===== src/rtl/board_pkg.sv =====
// Shared playfield description for the VGA draw stages: screen size, grid,
// frame geometry, palette and the small types used by the background renderer.
package board_pkg;

  // Screen and grid
  localparam int HOR_PIX      = 1024;
  localparam int VER_PIX      = 768;
  localparam int GRID_SIZE    = 16;

  // Outer frame in cells (border included) and border thickness in cells
  localparam int FRAME_X_SIZE = 40;
  localparam int FRAME_Y_SIZE = 20;
  localparam int FRAME_WIDTH  = 1;

  // Palette
  localparam logic [11:0] BORDER_COLOR = 12'h740;
  localparam logic [11:0] BG_COLOR     = 12'hda5;
  localparam logic [11:0] BG_ALT_COLOR = 12'hc94;
  localparam logic [11:0] FLASH_COLOR  = 12'hf00;

  // Border flash timing
  localparam int FLASH_FRAMES = 8;
  localparam int FLASH_COUNT  = 3;

  // Offset that centres a frame of 'cells' grid cells on an axis of 'pix' pixels
  function automatic int frame_offset(input int pix, input int cells, input int grid);
    return (pix - cells * grid) / 2;
  endfunction

  // Derived geometry for the other draw stages
  localparam int X_OUT = frame_offset(HOR_PIX, FRAME_X_SIZE, GRID_SIZE);
  localparam int Y_OUT = frame_offset(VER_PIX, FRAME_Y_SIZE, GRID_SIZE);
  localparam int X_IN  = X_OUT + FRAME_WIDTH * GRID_SIZE;
  localparam int Y_IN  = Y_OUT + FRAME_WIDTH * GRID_SIZE;

  // Border flash sequencer states
  typedef enum logic [1:0] {
    FLASH_IDLE = 2'd0,
    FLASH_ON   = 2'd1,
    FLASH_OFF  = 2'd2
  } flash_state_t;

  // One pixel's worth of timing signals, carried down the pipeline as a unit
  typedef struct packed {
    logic [10:0] hcount;
    logic        hsync;
    logic        hblnk;
    logic [10:0] vcount;
    logic        vsync;
    logic        vblnk;
  } timing_t;

  // First pipeline stage: timing plus everything decoded from the pixel position
  typedef struct packed {
    timing_t     timing;
    logic [6:0]  cell_x;
    logic [5:0]  cell_y;
    logic        border_hit;
    logic        field_hit;
  } stage1_t;

endpackage


===== src/rtl/bg_flash_fsm.sv =====
// Border flash sequencer: on a request it alternates ON and OFF phases of
// PHASE_FRAMES frames each, ON_PHASES times, then returns to idle.
// Outputs are registered and reflect the state the FSM is in.
module bg_flash_fsm
  import board_pkg::*;
#(
  parameter int PHASE_FRAMES = FLASH_FRAMES,
  parameter int ON_PHASES    = FLASH_COUNT
) (
  input  logic pclk,
  input  logic rst,
  input  logic frame_tick,
  input  logic flash_req,
  output logic flash_on,
  output logic flash_busy
);

  localparam int PH_W = (PHASE_FRAMES > 1) ? $clog2(PHASE_FRAMES) : 1;
  localparam int ON_W = $clog2(ON_PHASES + 1);
  localparam logic [PH_W-1:0] PH_LAST = PH_W'(PHASE_FRAMES - 1);
  localparam logic [ON_W-1:0] ON_LAST = ON_W'(ON_PHASES);

  flash_state_t    state_reg, state_next;
  logic [PH_W-1:0] ph_cnt_reg, ph_cnt_next;
  logic [ON_W-1:0] on_cnt_reg, on_cnt_next;
  logic            flash_on_reg, flash_on_next;
  logic            flash_busy_reg, flash_busy_next;

  // State, counters and the registered outputs
  always_ff @(posedge pclk or posedge rst) begin
    if (rst) begin
      state_reg      <= FLASH_IDLE;
      ph_cnt_reg     <= '0;
      on_cnt_reg     <= '0;
      flash_on_reg   <= 1'b0;
      flash_busy_reg <= 1'b0;
    end else begin
      state_reg      <= state_next;
      ph_cnt_reg     <= ph_cnt_next;
      on_cnt_reg     <= on_cnt_next;
      flash_on_reg   <= flash_on_next;
      flash_busy_reg <= flash_busy_next;
    end
  end

  // Next state: requests only start from idle; phases advance on frame ticks
  always_comb begin
    state_next  = state_reg;
    ph_cnt_next = ph_cnt_reg;
    on_cnt_next = on_cnt_reg;
    unique case (state_reg)
      FLASH_IDLE: begin
        // A tick arriving with the request is not counted: the phase starts at 0
        if (flash_req) begin
          state_next  = FLASH_ON;
          ph_cnt_next = '0;
          on_cnt_next = ON_W'(1);
        end
      end
      FLASH_ON: begin
        if (frame_tick) begin
          if (ph_cnt_reg == PH_LAST) begin
            ph_cnt_next = '0;
            state_next  = FLASH_OFF;
          end else begin
            ph_cnt_next = ph_cnt_reg + PH_W'(1);
          end
        end
      end
      FLASH_OFF: begin
        if (frame_tick) begin
          if (ph_cnt_reg == PH_LAST) begin
            ph_cnt_next = '0;
            if (on_cnt_reg == ON_LAST) begin
              state_next  = FLASH_IDLE;
              on_cnt_next = '0;
            end else begin
              state_next  = FLASH_ON;
              on_cnt_next = on_cnt_reg + ON_W'(1);
            end
          end else begin
            ph_cnt_next = ph_cnt_reg + PH_W'(1);
          end
        end
      end
      default: begin
        state_next  = FLASH_IDLE;
        ph_cnt_next = '0;
        on_cnt_next = '0;
      end
    endcase
  end

  // Outputs decoded from the upcoming state so the registers match the state register
  always_comb begin
    flash_on_next   = (state_next == FLASH_ON);
    flash_busy_next = (state_next != FLASH_IDLE);
  end

  assign flash_on   = flash_on_reg;
  assign flash_busy = flash_busy_reg;

endmodule


===== src/rtl/draw_board_bg.sv =====
// Playfield background renderer. Two-stage pipeline directly behind the VGA
// timing generator: stage 1 decodes position (cell, border, field), stage 2
// picks the colour. Timing, colour and cell outputs all leave together.
module draw_board_bg #(
  parameter int          HOR_PIX      = board_pkg::HOR_PIX,
  parameter int          VER_PIX      = board_pkg::VER_PIX,
  parameter int          GRID_SIZE    = board_pkg::GRID_SIZE,
  parameter int          FRAME_X_SIZE = board_pkg::FRAME_X_SIZE,
  parameter int          FRAME_Y_SIZE = board_pkg::FRAME_Y_SIZE,
  parameter int          FRAME_WIDTH  = board_pkg::FRAME_WIDTH,
  parameter logic [11:0] BORDER_COLOR = board_pkg::BORDER_COLOR,
  parameter logic [11:0] BG_COLOR     = board_pkg::BG_COLOR,
  parameter logic [11:0] BG_ALT_COLOR = board_pkg::BG_ALT_COLOR,
  parameter logic [11:0] FLASH_COLOR  = board_pkg::FLASH_COLOR,
  parameter int          FLASH_FRAMES = board_pkg::FLASH_FRAMES,
  parameter int          FLASH_COUNT  = board_pkg::FLASH_COUNT
) (
  input  logic        pclk,
  input  logic        rst,
  input  logic [10:0] hcount_in,
  input  logic        hsync_in,
  input  logic        hblnk_in,
  input  logic [10:0] vcount_in,
  input  logic        vsync_in,
  input  logic        vblnk_in,
  input  logic        checker_en,
  input  logic        flash_req,
  output logic [10:0] hcount_out,
  output logic        hsync_out,
  output logic        hblnk_out,
  output logic [10:0] vcount_out,
  output logic        vsync_out,
  output logic        vblnk_out,
  output logic [11:0] rgb_out,
  output logic [6:0]  cell_x,
  output logic [5:0]  cell_y,
  output logic        in_field,
  output logic        flash_busy
);

  import board_pkg::timing_t;
  import board_pkg::stage1_t;
  import board_pkg::frame_offset;

  // Geometry, all resolved at elaboration time
  localparam int SHIFT = $clog2(GRID_SIZE);
  localparam int X_OUT = frame_offset(HOR_PIX, FRAME_X_SIZE, GRID_SIZE);
  localparam int Y_OUT = frame_offset(VER_PIX, FRAME_Y_SIZE, GRID_SIZE);
  localparam int X_IN  = X_OUT + FRAME_WIDTH * GRID_SIZE;
  localparam int Y_IN  = Y_OUT + FRAME_WIDTH * GRID_SIZE;

  // Half-open ranges [lo, hi) on 11-bit unsigned counters
  localparam logic [10:0] OUT_X_LO = 11'(X_OUT);
  localparam logic [10:0] OUT_X_HI = 11'(HOR_PIX - X_OUT);
  localparam logic [10:0] OUT_Y_LO = 11'(Y_OUT);
  localparam logic [10:0] OUT_Y_HI = 11'(VER_PIX - Y_OUT);
  localparam logic [10:0] IN_X_LO  = 11'(X_IN);
  localparam logic [10:0] IN_X_HI  = 11'(HOR_PIX - X_IN);
  localparam logic [10:0] IN_Y_LO  = 11'(Y_IN);
  localparam logic [10:0] IN_Y_HI  = 11'(VER_PIX - Y_IN);

  timing_t     timing_in;
  stage1_t     s1_next, s1_reg;
  timing_t     s2_timing_reg;
  logic [6:0]  s2_cell_x_reg;
  logic [5:0]  s2_cell_y_reg;
  logic        s2_field_reg;
  logic [11:0] rgb_next, rgb_reg;
  logic        in_outer, in_inner;
  logic        vsync_prev_reg;
  logic        frame_tick_reg;
  logic        chk_act_reg;
  logic        flash_on;

  assign timing_in = '{
    hcount: hcount_in,
    hsync:  hsync_in,
    hblnk:  hblnk_in,
    vcount: vcount_in,
    vsync:  vsync_in,
    vblnk:  vblnk_in
  };

  // Position decode for the incoming pixel: outer frame box and inner field box
  always_comb begin
    in_outer = (hcount_in >= OUT_X_LO) && (hcount_in < OUT_X_HI) &&
               (vcount_in >= OUT_Y_LO) && (vcount_in < OUT_Y_HI);
    in_inner = (hcount_in >= IN_X_LO) && (hcount_in < IN_X_HI) &&
               (vcount_in >= IN_Y_LO) && (vcount_in < IN_Y_HI);
    s1_next            = '0;
    s1_next.timing     = timing_in;
    s1_next.cell_x     = 7'(hcount_in >> SHIFT);
    s1_next.cell_y     = 6'(vcount_in >> SHIFT);
    s1_next.border_hit = in_outer && !in_inner;
    s1_next.field_hit  = in_inner;
  end

  // Stage 1 register
  always_ff @(posedge pclk or posedge rst) begin
    if (rst) begin
      s1_reg <= '0;
    end else begin
      s1_reg <= s1_next;
    end
  end

  // Colour choice: blanking, then border (flashing or not), then checker, then plain field
  always_comb begin
    rgb_next = 12'h000;
    if (s1_reg.timing.hblnk || s1_reg.timing.vblnk) begin
      rgb_next = 12'h000;
    end else if (s1_reg.border_hit) begin
      rgb_next = flash_on ? FLASH_COLOR : BORDER_COLOR;
    end else if (s1_reg.field_hit && chk_act_reg &&
                 (s1_reg.cell_x[0] ^ s1_reg.cell_y[0])) begin
      rgb_next = BG_ALT_COLOR;
    end else begin
      rgb_next = BG_COLOR;
    end
  end

  // Stage 2 register: colour plus everything that must stay aligned with it
  always_ff @(posedge pclk or posedge rst) begin
    if (rst) begin
      s2_timing_reg <= '0;
      s2_cell_x_reg <= '0;
      s2_cell_y_reg <= '0;
      s2_field_reg  <= 1'b0;
      rgb_reg       <= '0;
    end else begin
      s2_timing_reg <= s1_reg.timing;
      s2_cell_x_reg <= s1_reg.cell_x;
      s2_cell_y_reg <= s1_reg.cell_y;
      s2_field_reg  <= s1_reg.field_hit;
      rgb_reg       <= rgb_next;
    end
  end

  // Frame boundary detect: one-cycle pulse after each rising edge of vsync
  always_ff @(posedge pclk or posedge rst) begin
    if (rst) begin
      vsync_prev_reg <= 1'b0;
      frame_tick_reg <= 1'b0;
    end else begin
      vsync_prev_reg <= vsync_in;
      frame_tick_reg <= vsync_in && !vsync_prev_reg;
    end
  end

  // Checker mode only changes between frames so a frame is never half-checkered
  always_ff @(posedge pclk or posedge rst) begin
    if (rst) begin
      chk_act_reg <= 1'b0;
    end else if (frame_tick_reg) begin
      chk_act_reg <= checker_en;
    end
  end

  bg_flash_fsm #(
    .PHASE_FRAMES (FLASH_FRAMES),
    .ON_PHASES    (FLASH_COUNT)
  ) u_flash (
    .pclk       (pclk),
    .rst        (rst),
    .frame_tick (frame_tick_reg),
    .flash_req  (flash_req),
    .flash_on   (flash_on),
    .flash_busy (flash_busy)
  );

  assign hcount_out = s2_timing_reg.hcount;
  assign hsync_out  = s2_timing_reg.hsync;
  assign hblnk_out  = s2_timing_reg.hblnk;
  assign vcount_out = s2_timing_reg.vcount;
  assign vsync_out  = s2_timing_reg.vsync;
  assign vblnk_out  = s2_timing_reg.vblnk;
  assign rgb_out    = rgb_reg;
  assign cell_x     = s2_cell_x_reg;
  assign cell_y     = s2_cell_y_reg;
  assign in_field   = s2_field_reg;

endmodule


===== config.mk =====
export PLATFORM = asap7
export DESIGN_NAME = draw_board_bg
export DESIGN_NICKNAME = d
export VERILOG_FILES = /design/src/rtl/board_pkg.sv /design/src/rtl/bg_flash_fsm.sv /design/src/rtl/draw_board_bg.sv
export SDC_FILE = /design/constraint.sdc
export NUM_CORES = 1
export LEC_CHECK = 0
export BUFFER_PORTS_ARGS = -buffer_cell BUFx4_ASAP7_75t_R
export CAP_MARGIN = 40
export CORE_MARGIN = 2
export CORE_UTILIZATION = 24
export CORNER = TC
export DETAILED_ROUTE_END_ITERATION = 8
export GPL_TIMING_DRIVEN = 0
export MAX_ROUTING_LAYER = M5
export PLACE_DENSITY = 0.46
export SYNTH_ARGS = -nofsm -noshare
export SYNTH_HDL_FRONTEND = slang
export SYNTH_SLANG_ARGS = --single-unit
export TNS_END_PERCENT = 20

===== constraint.sdc =====
# times in ps, capacitances in fF
create_clock -name pclk -period 290 [get_ports pclk]
set_input_delay 0 -clock pclk [delete_from_list [all_inputs] [get_ports pclk]]
set_output_delay 0 -clock pclk [all_outputs]
set_load 1 [all_outputs]

==> flow_summary.json, run 1 <==
{
  "status": "completed",
  "cts_resized": 0,
  "grt_pass1_wl_um": 1360,
  "drc_errors": 0,
  "rows": 46,
  "vias_per_cell": 4.61,
  "root_buffer": "BUFx4",
  "track_usage": 0.0499,
  "wl_m4_um": 69,
  "slew_violations": 0,
  "dpl_cell_area_um2": 54.2,
  "final.setup.tns_ps": 0,
  "ant_nets": 0,
  "fin_ws_ps": 59.2,
  "path_class": "reg2reg",
  "mostFrequentLayoutCells": "BUFx2, BUFx4, INVx1",
  "hold_viol": 0,
  "synth_cells": 236,
  "clockBufferDepth": 2,
  "port_buffers": 80,
  "wire_per_inst_um": 1.39,
  "dr_total_vias": 2821,
  "cts_max_level": 3,
  "m3_length_um": 396,
  "grt_pass1_vias": 2835,
  "cts_buffers": 9,
  "die_w_um": 16.8,
  "ios": 83,
  "finalSetupViolCount": 0,
  "routed.top_layer": "M5",
  "maxCapViolations": 0,
  "avgSynthCellArea_um2": 0.166,
  "area_growth_pct": 62.8,
  "fp.dieH_um": 16.8,
  "maxSlewHeadroom": 0.815,
  "synth_cell_type_count": 30,
  "grt_max_degree": 26,
  "cts_tree": "built",
  "final_common_cell": "BUFx2",
  "leakagePower_nw": 44.2,
  "synth_seq_area_share": 0.705,
  "end_kind": "flop",
  "cp-start-kind": "flop",
  "ys.flop_type": "DFFASRHQNx1",
  "grt_setup_unrepaired": "false",
  "syn_area_um2": 39.3,
  "critPathMaxFanout": 6,
  "whs_path_depth": 5,
  "synthArstFlopShare": 1.00,
  "fin_crit_sh": 0.796,
  "hold_path_class": "in2reg",
  "p_per_area_nw_per_um2": 9420,
  "hpwl_um": 629,
  "core_area_um2": 158,
  "arrival_ps": 276,
  "drt_iter0_markers": 47,
  "route.layer.m2.wl_um": 324,
  "dpl_worst_slack_ps": 63.3,
  "fin_area_um2": 63.9,
  "clkSlewWorstSetupHoldPaths_ps": 23,
  "worstMarginPinSlew_ps": 59.1,
  "finalCriticalPeriod_ps": 231,
  "cts_setup_buffers": 0,
  "place_congestion": 0.565,
  "dr.pass1.iters": 4,
  "dieArea_um2": 282,
  "yosys_warnings": 1,
  "grt.overflow.total": 0,
  "routed_wl_um": 849,
  "clkSinkCount": 73,
  "ir_drop_mv": 2.81,
  "layout-drive-gt1-share": 0.485,
  "clock_latency_ps": 64,
  "synth_seq_cells": 73,
  "largest_register_ff_count": 27,
  "fin_skew_ps": 4.55,
  "reg2reg_depth": 4,
  "num-nets-final": 545,
  "diodes": 0,
  "initial_core_util": 0.249,
  "required_ps": 335,
  "postCtsHoldBufs": 102,
  "max_freq_mhz": 4330,
  "nFillCells": 813
}
[metrics by stage]
step / std cells / hold slack, ps / utilization / power [W]
floorplan: 309 / -10.4 / - / 0.000350
global placement: 481 / 12.6 / 0.338 / 0.000391
detailed placement: 484 / 12.6 / 0.344 / 0.000395
CTS: 602 / -21.8 / 0.401 / 0.000607
global route: 612 / 4.35 / 0.406 / 0.000628
finish: 612 / 7.99 / 0.406 / 0.000602
[path summary, 6_finish.rpt]
| path | startpoint | endpoint | slack [ps] |
|---|---|---|---|
| worst max-delay path | frame_tick_reg | u_flash.on_cnt_reg[0] | 59 |
| worst min-delay path | flash_req | u_flash.flash_on | 8 |
| worst max register to register | frame_tick_reg | u_flash.on_cnt_reg[0] | 59 |
| worst min register to register | s1_reg[6] | cell_y[4] | 42 |
| max in group asynchronous | rst | u_flash.on_cnt_reg[0] | 218 |
| min in group asynchronous | rst | hcount_out[1] | 17 |
[power breakdown]
part	switching (W)	internal, W	leakage, nW
Sequential	0.0000156	0.000257	12.8
Combinational	0.0000600	0.0000811	29.6
Clock	0.000106	0.0000828	1.88
[per-layer routing]
layer,track usage,up-vias
M7,-,-
M5,0.0260,0
M3,0.0722,113
M2,0.0733,1498
M1,-,1160
M4,0.0180,50
M6,-,0
[synth_stat cells, types with 2 or more instances]
cell type / instances / area, µm²
AOI21x1: 2 / 0.233
AO32x1: 2 / 0.233
INVx1: 80 / 3.50
AO21x1: 3 / 0.262
AND4x1: 3 / 0.306
OA21x2: 3 / 0.306
AND2x2: 7 / 0.612
DFFASRHQNx1: 73 / 27.7
NOR2x1: 4 / 0.350
BUFx2: 18 / 1.31
NAND2x1: 4 / 0.350
XOR2x2: 3 / 0.481
OR3x1: 6 / 0.525
AND3x1: 6 / 0.525
OAI21x1: 4 / 0.467
OR2x2: 2 / 0.175
AO33x2: 2 / 0.292
OA211x2: 2 / 0.233
[cell type report]
cell class / instances / area, µm² / area share
clock inverter: 4 / 0.321 / 0.00502
sequential: 73 / 27.7 / 0.433
inverter: 80 / 3.51 / 0.0550
multi-input combinational: 62 / 6.56 / 0.103
clock buffer: 12 / 1.27 / 0.0198
timing repair buffer: 195 / 17.2 / 0.269
tap: 92 / 2.68 / 0.0420
buffer: 19 / 1.46 / 0.0228
tie: 75 / 3.28 / 0.0513
[kinds of logic after synthesis]
group,share of synthesized area
AND/OR/NAND/NOR,0.0850
other,0.00223
AO/OA/AOI/OAI,0.0698
flip-flops,0.705
XOR/XNOR,0.0122
buffers and inverters,0.126
[worst max-delay path, stage by stage, from the launching register on]
cell and delay, ps:
DFFASRHQNx1 83, OR4x2 63, OR3x1 36, OAI21x1 9
AO21x1 22
No activity file was read; power rests on OpenSTA's default activity.
==> inputs of run 2 (changes only) <==
==> constraint.sdc (replaced) <==
# times in ps, capacitances in fF
create_clock -name pclk -period 218 [get_ports pclk]
set_input_delay 0 -clock pclk [delete_from_list [all_inputs] [get_ports pclk]]
set_output_delay 0 -clock pclk [all_outputs]
set_load 1 [all_outputs]
==> flow_summary.json, run 2 (synthesis gave the netlist of run 1 again) <==
{
  "finalCriticalPeriod_ps": 215,
  "layout-drive-gt1-share": 0.492,
  "ir_drop_mv": 3.75,
  "ios": 83,
  "slew_violations": 0,
  "core_area_um2": 158,
  "hold_viol": 0,
  "drc_errors": 0,
  "finalSetupViolCount": 0,
  "dr.pass1.iters": 4,
  "diodes": 0,
  "grt_pass1_wl_um": 1370,
  "grt_setup_unrepaired": "true",
  "initial_core_util": 0.249,
  "wire_per_inst_um": 1.39,
  "place_congestion": 0.565,
  "routed_wl_um": 859,
  "maxCapViolations": 0,
  "end_kind": "flop",
  "path_class": "reg2reg",
  "final.setup.tns_ps": 0,
  "vias_per_cell": 4.59,
  "r2r_slack_ps": 3,
  "fp.dieH_um": 16.8,
  "cts_max_level": 3,
  "cts_tree": "built",
  "hold_path_class": "in2reg",
  "final_common_cell": "BUFx2",
  "arrival_ps": 261,
  "hold_path_end": "u_flash.flash_on",
  "fin_crit_sh": 0.988,
  "clockBufferDepth": 2,
  "dieArea_um2": 282,
  "fin_area_um2": 64.6,
  "worstMarginPinSlew_ps": 52.1,
  "grt_max_degree": 26,
  "grt.overflow.total": 0,
  "largest_register_ff_count": 27,
  "critPathMaxFanout": 6,
  "root_buffer": "BUFx4",
  "whs_path_depth": 5,
  "max_freq_mhz": 4640,
  "cts_buffers": 9,
  "clkSlewWorstSetupHoldPaths_ps": 23,
  "die_w_um": 16.8,
  "r2r_end": "u_flash.on_cnt_reg[0]",
  "dpl_cell_area_um2": 54.2,
  "grt_pass1_vias": 2861,
  "reg2reg_depth": 4,
  "num-nets-final": 553,
  "area_growth_pct": 64.5,
  "clock_latency_ps": 64,
  "cp-start-kind": "flop",
  "port_buffers": 80,
  "dr_total_vias": 2845,
  "cts_resized": 0,
  "maxSlewHeadroom": 0.837,
  "leakagePower_nw": 45.3,
  "status": "completed",
  "min_from": "flash_req",
  "p_per_area_nw_per_um2": 12700,
  "fin_skew_ps": 4.57,
  "drt_iter0_markers": 50,
  "track_usage": 0.0503,
  "rows": 46,
  "r2r-start": "frame_tick_reg",
  "ant_nets": 0,
  "mostFrequentLayoutCells": "BUFx2, BUFx4, INVx1",
  "required_ps": 263,
  "hpwl_um": 629,
  "clkSinkCount": 73
}
[run 2: changes by cell type in the layout (fill, tap and decap cells not counted)]
cell   before  now
BUFx3       0    8
[run 2: worst max-delay path by stage]
stage / endpoint / cells past startpoint / slack (ps) / start
after floorplan: u_flash.on_cnt_reg[0] / 4 / 2 / frame_tick_reg
after global placement: u_flash.on_cnt_reg[0] / 2 / -53 / rst
after detailed placement: u_flash.on_cnt_reg[0] / 4 / -9 / frame_tick_reg
after CTS: u_flash.on_cnt_reg[0] / 4 / 0.2 / u_flash.ph_cnt_reg[1]
after global routing: u_flash.on_cnt_reg[0] / 4 / -0.7 / frame_tick_reg
final: u_flash.on_cnt_reg[0] / 4 / 3 / frame_tick_reg
[run 2: worst max-delay path, stage by stage (launching register included)]
cell and delay [ps]:
DFFASRHQNx1 72, OR4x2 59, OR3x1 35, OAI21x1 9, AO21x1 22
[run 2: cell type report]
class	instances	area, µm²
buffer	19	1.46
clock buffer	12	1.27
clock inverter	4	0.321
fill	819	93.0
inverter	80	3.51
multi-input combinational	62	6.56
sequential	73	27.7
tap	92	2.68
tie	75	3.28
timing repair buffer	203	17.9
[run 2: what timing repair did]
action,CTS,global route
hold buffers,102,10
endpoints found under the hold margin,90,5
setup buffers,5,3
pin swaps,0,2
setup endpoints to repair,2,2
[run 2: power breakdown]
part,switching [W],total [W],internal [W]
clock,0.000141,0.000251,0.000110
sequential,0.0000161,0.000357,0.000341
combinational,0.0000890,0.000213,0.000124
[run 2: metal layers]
| metal | wire length (µm) | global-route usage |
|---|---|---|
| M3 | 404 | 0.0730 |
| M7 | 0 | - |
| M5 | 59 | 0.0260 |
| M6 | 0 | - |
| M2 | 323 | 0.0739 |
| M4 | 71 | 0.0179 |
[run 2: metrics by stage]
step                      setup slack [ps]  cells  hold WS (ps)   util  power (W)
after floorplan                       1.86    309         -10.4      -   0.000466
after global placement               -52.8    481          12.6  0.338   0.000521
after detailed placement             -8.74    484          12.6  0.344   0.000526
after CTS                            0.243    607         -21.8  0.404   0.000820
after global routing                -0.728    620          4.35  0.410   0.000857
final                                 2.67    620          7.85  0.410   0.000822
==> inputs of run 3 (changes only) <==
--- a/config.mk
+++ b/config.mk
@@ -12,6 +12,7 @@
 export CORNER = TC
 export DETAILED_ROUTE_END_ITERATION = 8
 export GPL_TIMING_DRIVEN = 0
+export HOLD_SLACK_MARGIN = 8.0
 export MAX_ROUTING_LAYER = M5
 export PLACE_DENSITY = 0.46
 export SYNTH_ARGS = -nofsm -noshare
==> flow_summary.json, run 3 (synthesis gave the netlist of run 1 again) <==
{
  "route.layer.m2.wl_um": 332,
  "fin_ws_ps": 2.69,
  "hold_path_class": "in2reg",
  "finalCriticalPeriod_ps": 215,
  "final.setup.tns_ps": 0,
  "dr_total_vias": 2876,
  "fp.dieH_um": 16.8,
  "grt_pass1_wl_um": 1370,
  "clockBufferDepth": 2,
  "r2r-start": "frame_tick_reg",
  "cts_resized": 0,
  "required_ps": 263,
  "hold_viol": 0,
  "dieArea_um2": 282,
  "cts_max_level": 3,
  "ir_drop_mv": 3.75,
  "combPwrFrac": 0.262,
  "p_clk_frac": 0.305,
  "grt_setup_unrepaired": "true",
  "clkSlewWorstSetupHoldPaths_ps": 23,
  "dpl_cell_area_um2": 54.2,
  "finalPower_w": 0.000825,
  "maxCapViolations": 0,
  "num-nets-final": 563,
  "grt_pass1_vias": 2873,
  "critPathMaxFanout": 6,
  "track_usage": 0.0504,
  "wl_m4_um": 72,
  "cp-start-kind": "flop",
  "fin_crit_sh": 0.988,
  "routed_wl_um": 870,
  "diodes": 0,
  "end_kind": "flop",
  "p_seq_frac": 0.433,
  "vias_per_cell": 4.57,
  "m3_length_um": 402,
  "mostFrequentLayoutCells": "BUFx2, BUFx4, INVx1",
  "finalSetupViolCount": 0,
  "worstMarginPinSlew_ps": 52.1,
  "p_sw_frac": 0.300,
  "place_congestion": 0.565,
  "fin_hold_ws_ps": 12.0,
  "area_growth_pct": 66.4,
  "p_per_area_nw_per_um2": 12600,
  "min_from": "vcount_in[1]",
  "cts_buffers": 9,
  "maxSlewHeadroom": 0.837,
  "crit_path_start": "frame_tick_reg",
  "max_freq_mhz": 4640,
  "arrival_ps": 260,
  "grt.overflow.total": 0,
  "switchingPower_w": 0.000247,
  "hpwl_um": 629,
  "cts_tree": "built",
  "grt_max_degree": 26,
  "largest_register_ff_count": 27,
  "dr.pass1.iters": 4,
  "status": "completed",
  "clock_latency_ps": 64,
  "drc_errors": 0,
  "root_buffer": "BUFx4",
  "die_w_um": 16.8,
  "wire_per_inst_um": 1.38,
  "leakagePower_nw": 46.0,
  "final_common_cell": "BUFx2",
  "clkSinkCount": 73,
  "slew_violations": 0,
  "layout-drive-gt1-share": 0.502,
  "path_class": "reg2reg",
  "core_area_um2": 158,
  "drt_iter0_markers": 39,
  "fin_area_um2": 65.4,
  "fin_skew_ps": 4.63,
  "initial_core_util": 0.249,
  "port_buffers": 80,
  "nFillCells": 823,
  "dpl_worst_slack_ps": -8.74,
  "p_int_w": 0.000578,
  "ios": 83,
  "rows": 46,
  "ant_nets": 0
}
==> run 3: final timing paths <==
| path | end | slack [ps] | cells after the start |
|---|---|---|---|
| min in group asynchronous | hcount_out[1] | 17 | 6 |
| min | s1_reg[18] | 12 | 5 |
| min reg2reg | cell_y[4] | 43 | 1 |
| max reg2reg | u_flash.on_cnt_reg[0] | 3 | 4 |
| max in group asynchronous | u_flash.on_cnt_reg[0] | 146 | 7 |
| max | u_flash.on_cnt_reg[0] | 3 | 4 |
==> run 3: through the flow <==
step,utilization,cells
6_report,0.415,630
5_1_grt,0.415,630
4_1_cts,0.404,607
3_5_place_dp,0.344,484
3_3_place_gp,0.338,481
2_1_floorplan,-,309
==> run 3: cell type report <==
class	instances	area, µm²	area share
Tap cell	92	2.68	0.0410
Sequential cell	73	27.7	0.423
Clock inverter	4	0.321	0.00491
Multi-Input combinational cell	62	6.56	0.100
Tie cell	75	3.28	0.0502
Buffer	19	1.46	0.0223
Clock buffer	12	1.27	0.0194
Inverter	80	3.51	0.0538
Timing Repair Buffer	213	18.6	0.285
==> run 3: what timing repair did <==
action	in CTS	in global routing
setup buffers	5	3
setup endpoints to repair	2	2
pin swaps	0	2
endpoints found under the hold margin	92	10
hold buffers	102	20
==> run 3: power groups by stage <==
| stage | registers [W] | clock network [W] | logic (W) |
|---|---|---|---|
| 3_3_place_gp | 0.000372 | 0 | 0.000149 |
| 6_report | 0.000357 | 0.000251 | 0.000216 |
| 2_1_floorplan | 0.000370 | 0 | 0.0000960 |
| 4_1_cts | 0.000359 | 0.000260 | 0.000201 |
| 3_5_place_dp | 0.000371 | 0 | 0.000155 |
| 5_1_grt | 0.000359 | 0.000272 | 0.000229 |
==> run 3: per-layer routing <==
metal	GRT usage	vias to the layer above	part of all wire
M7	-	-	0
M6	-	0	0
M5	0.0276	0	0.071
M4	0.0169	54	0.083
M3	0.0714	118	0.46
M2	0.0758	1508	0.38
M1	-	1196	-
==> run 3: worst max-delay path, stage by stage (launching register included) <==
cell and delay, ps:
DFFASRHQNx1 72, OR4x2 59, OR3x1 35, OAI21x1 9, AO21x1 22
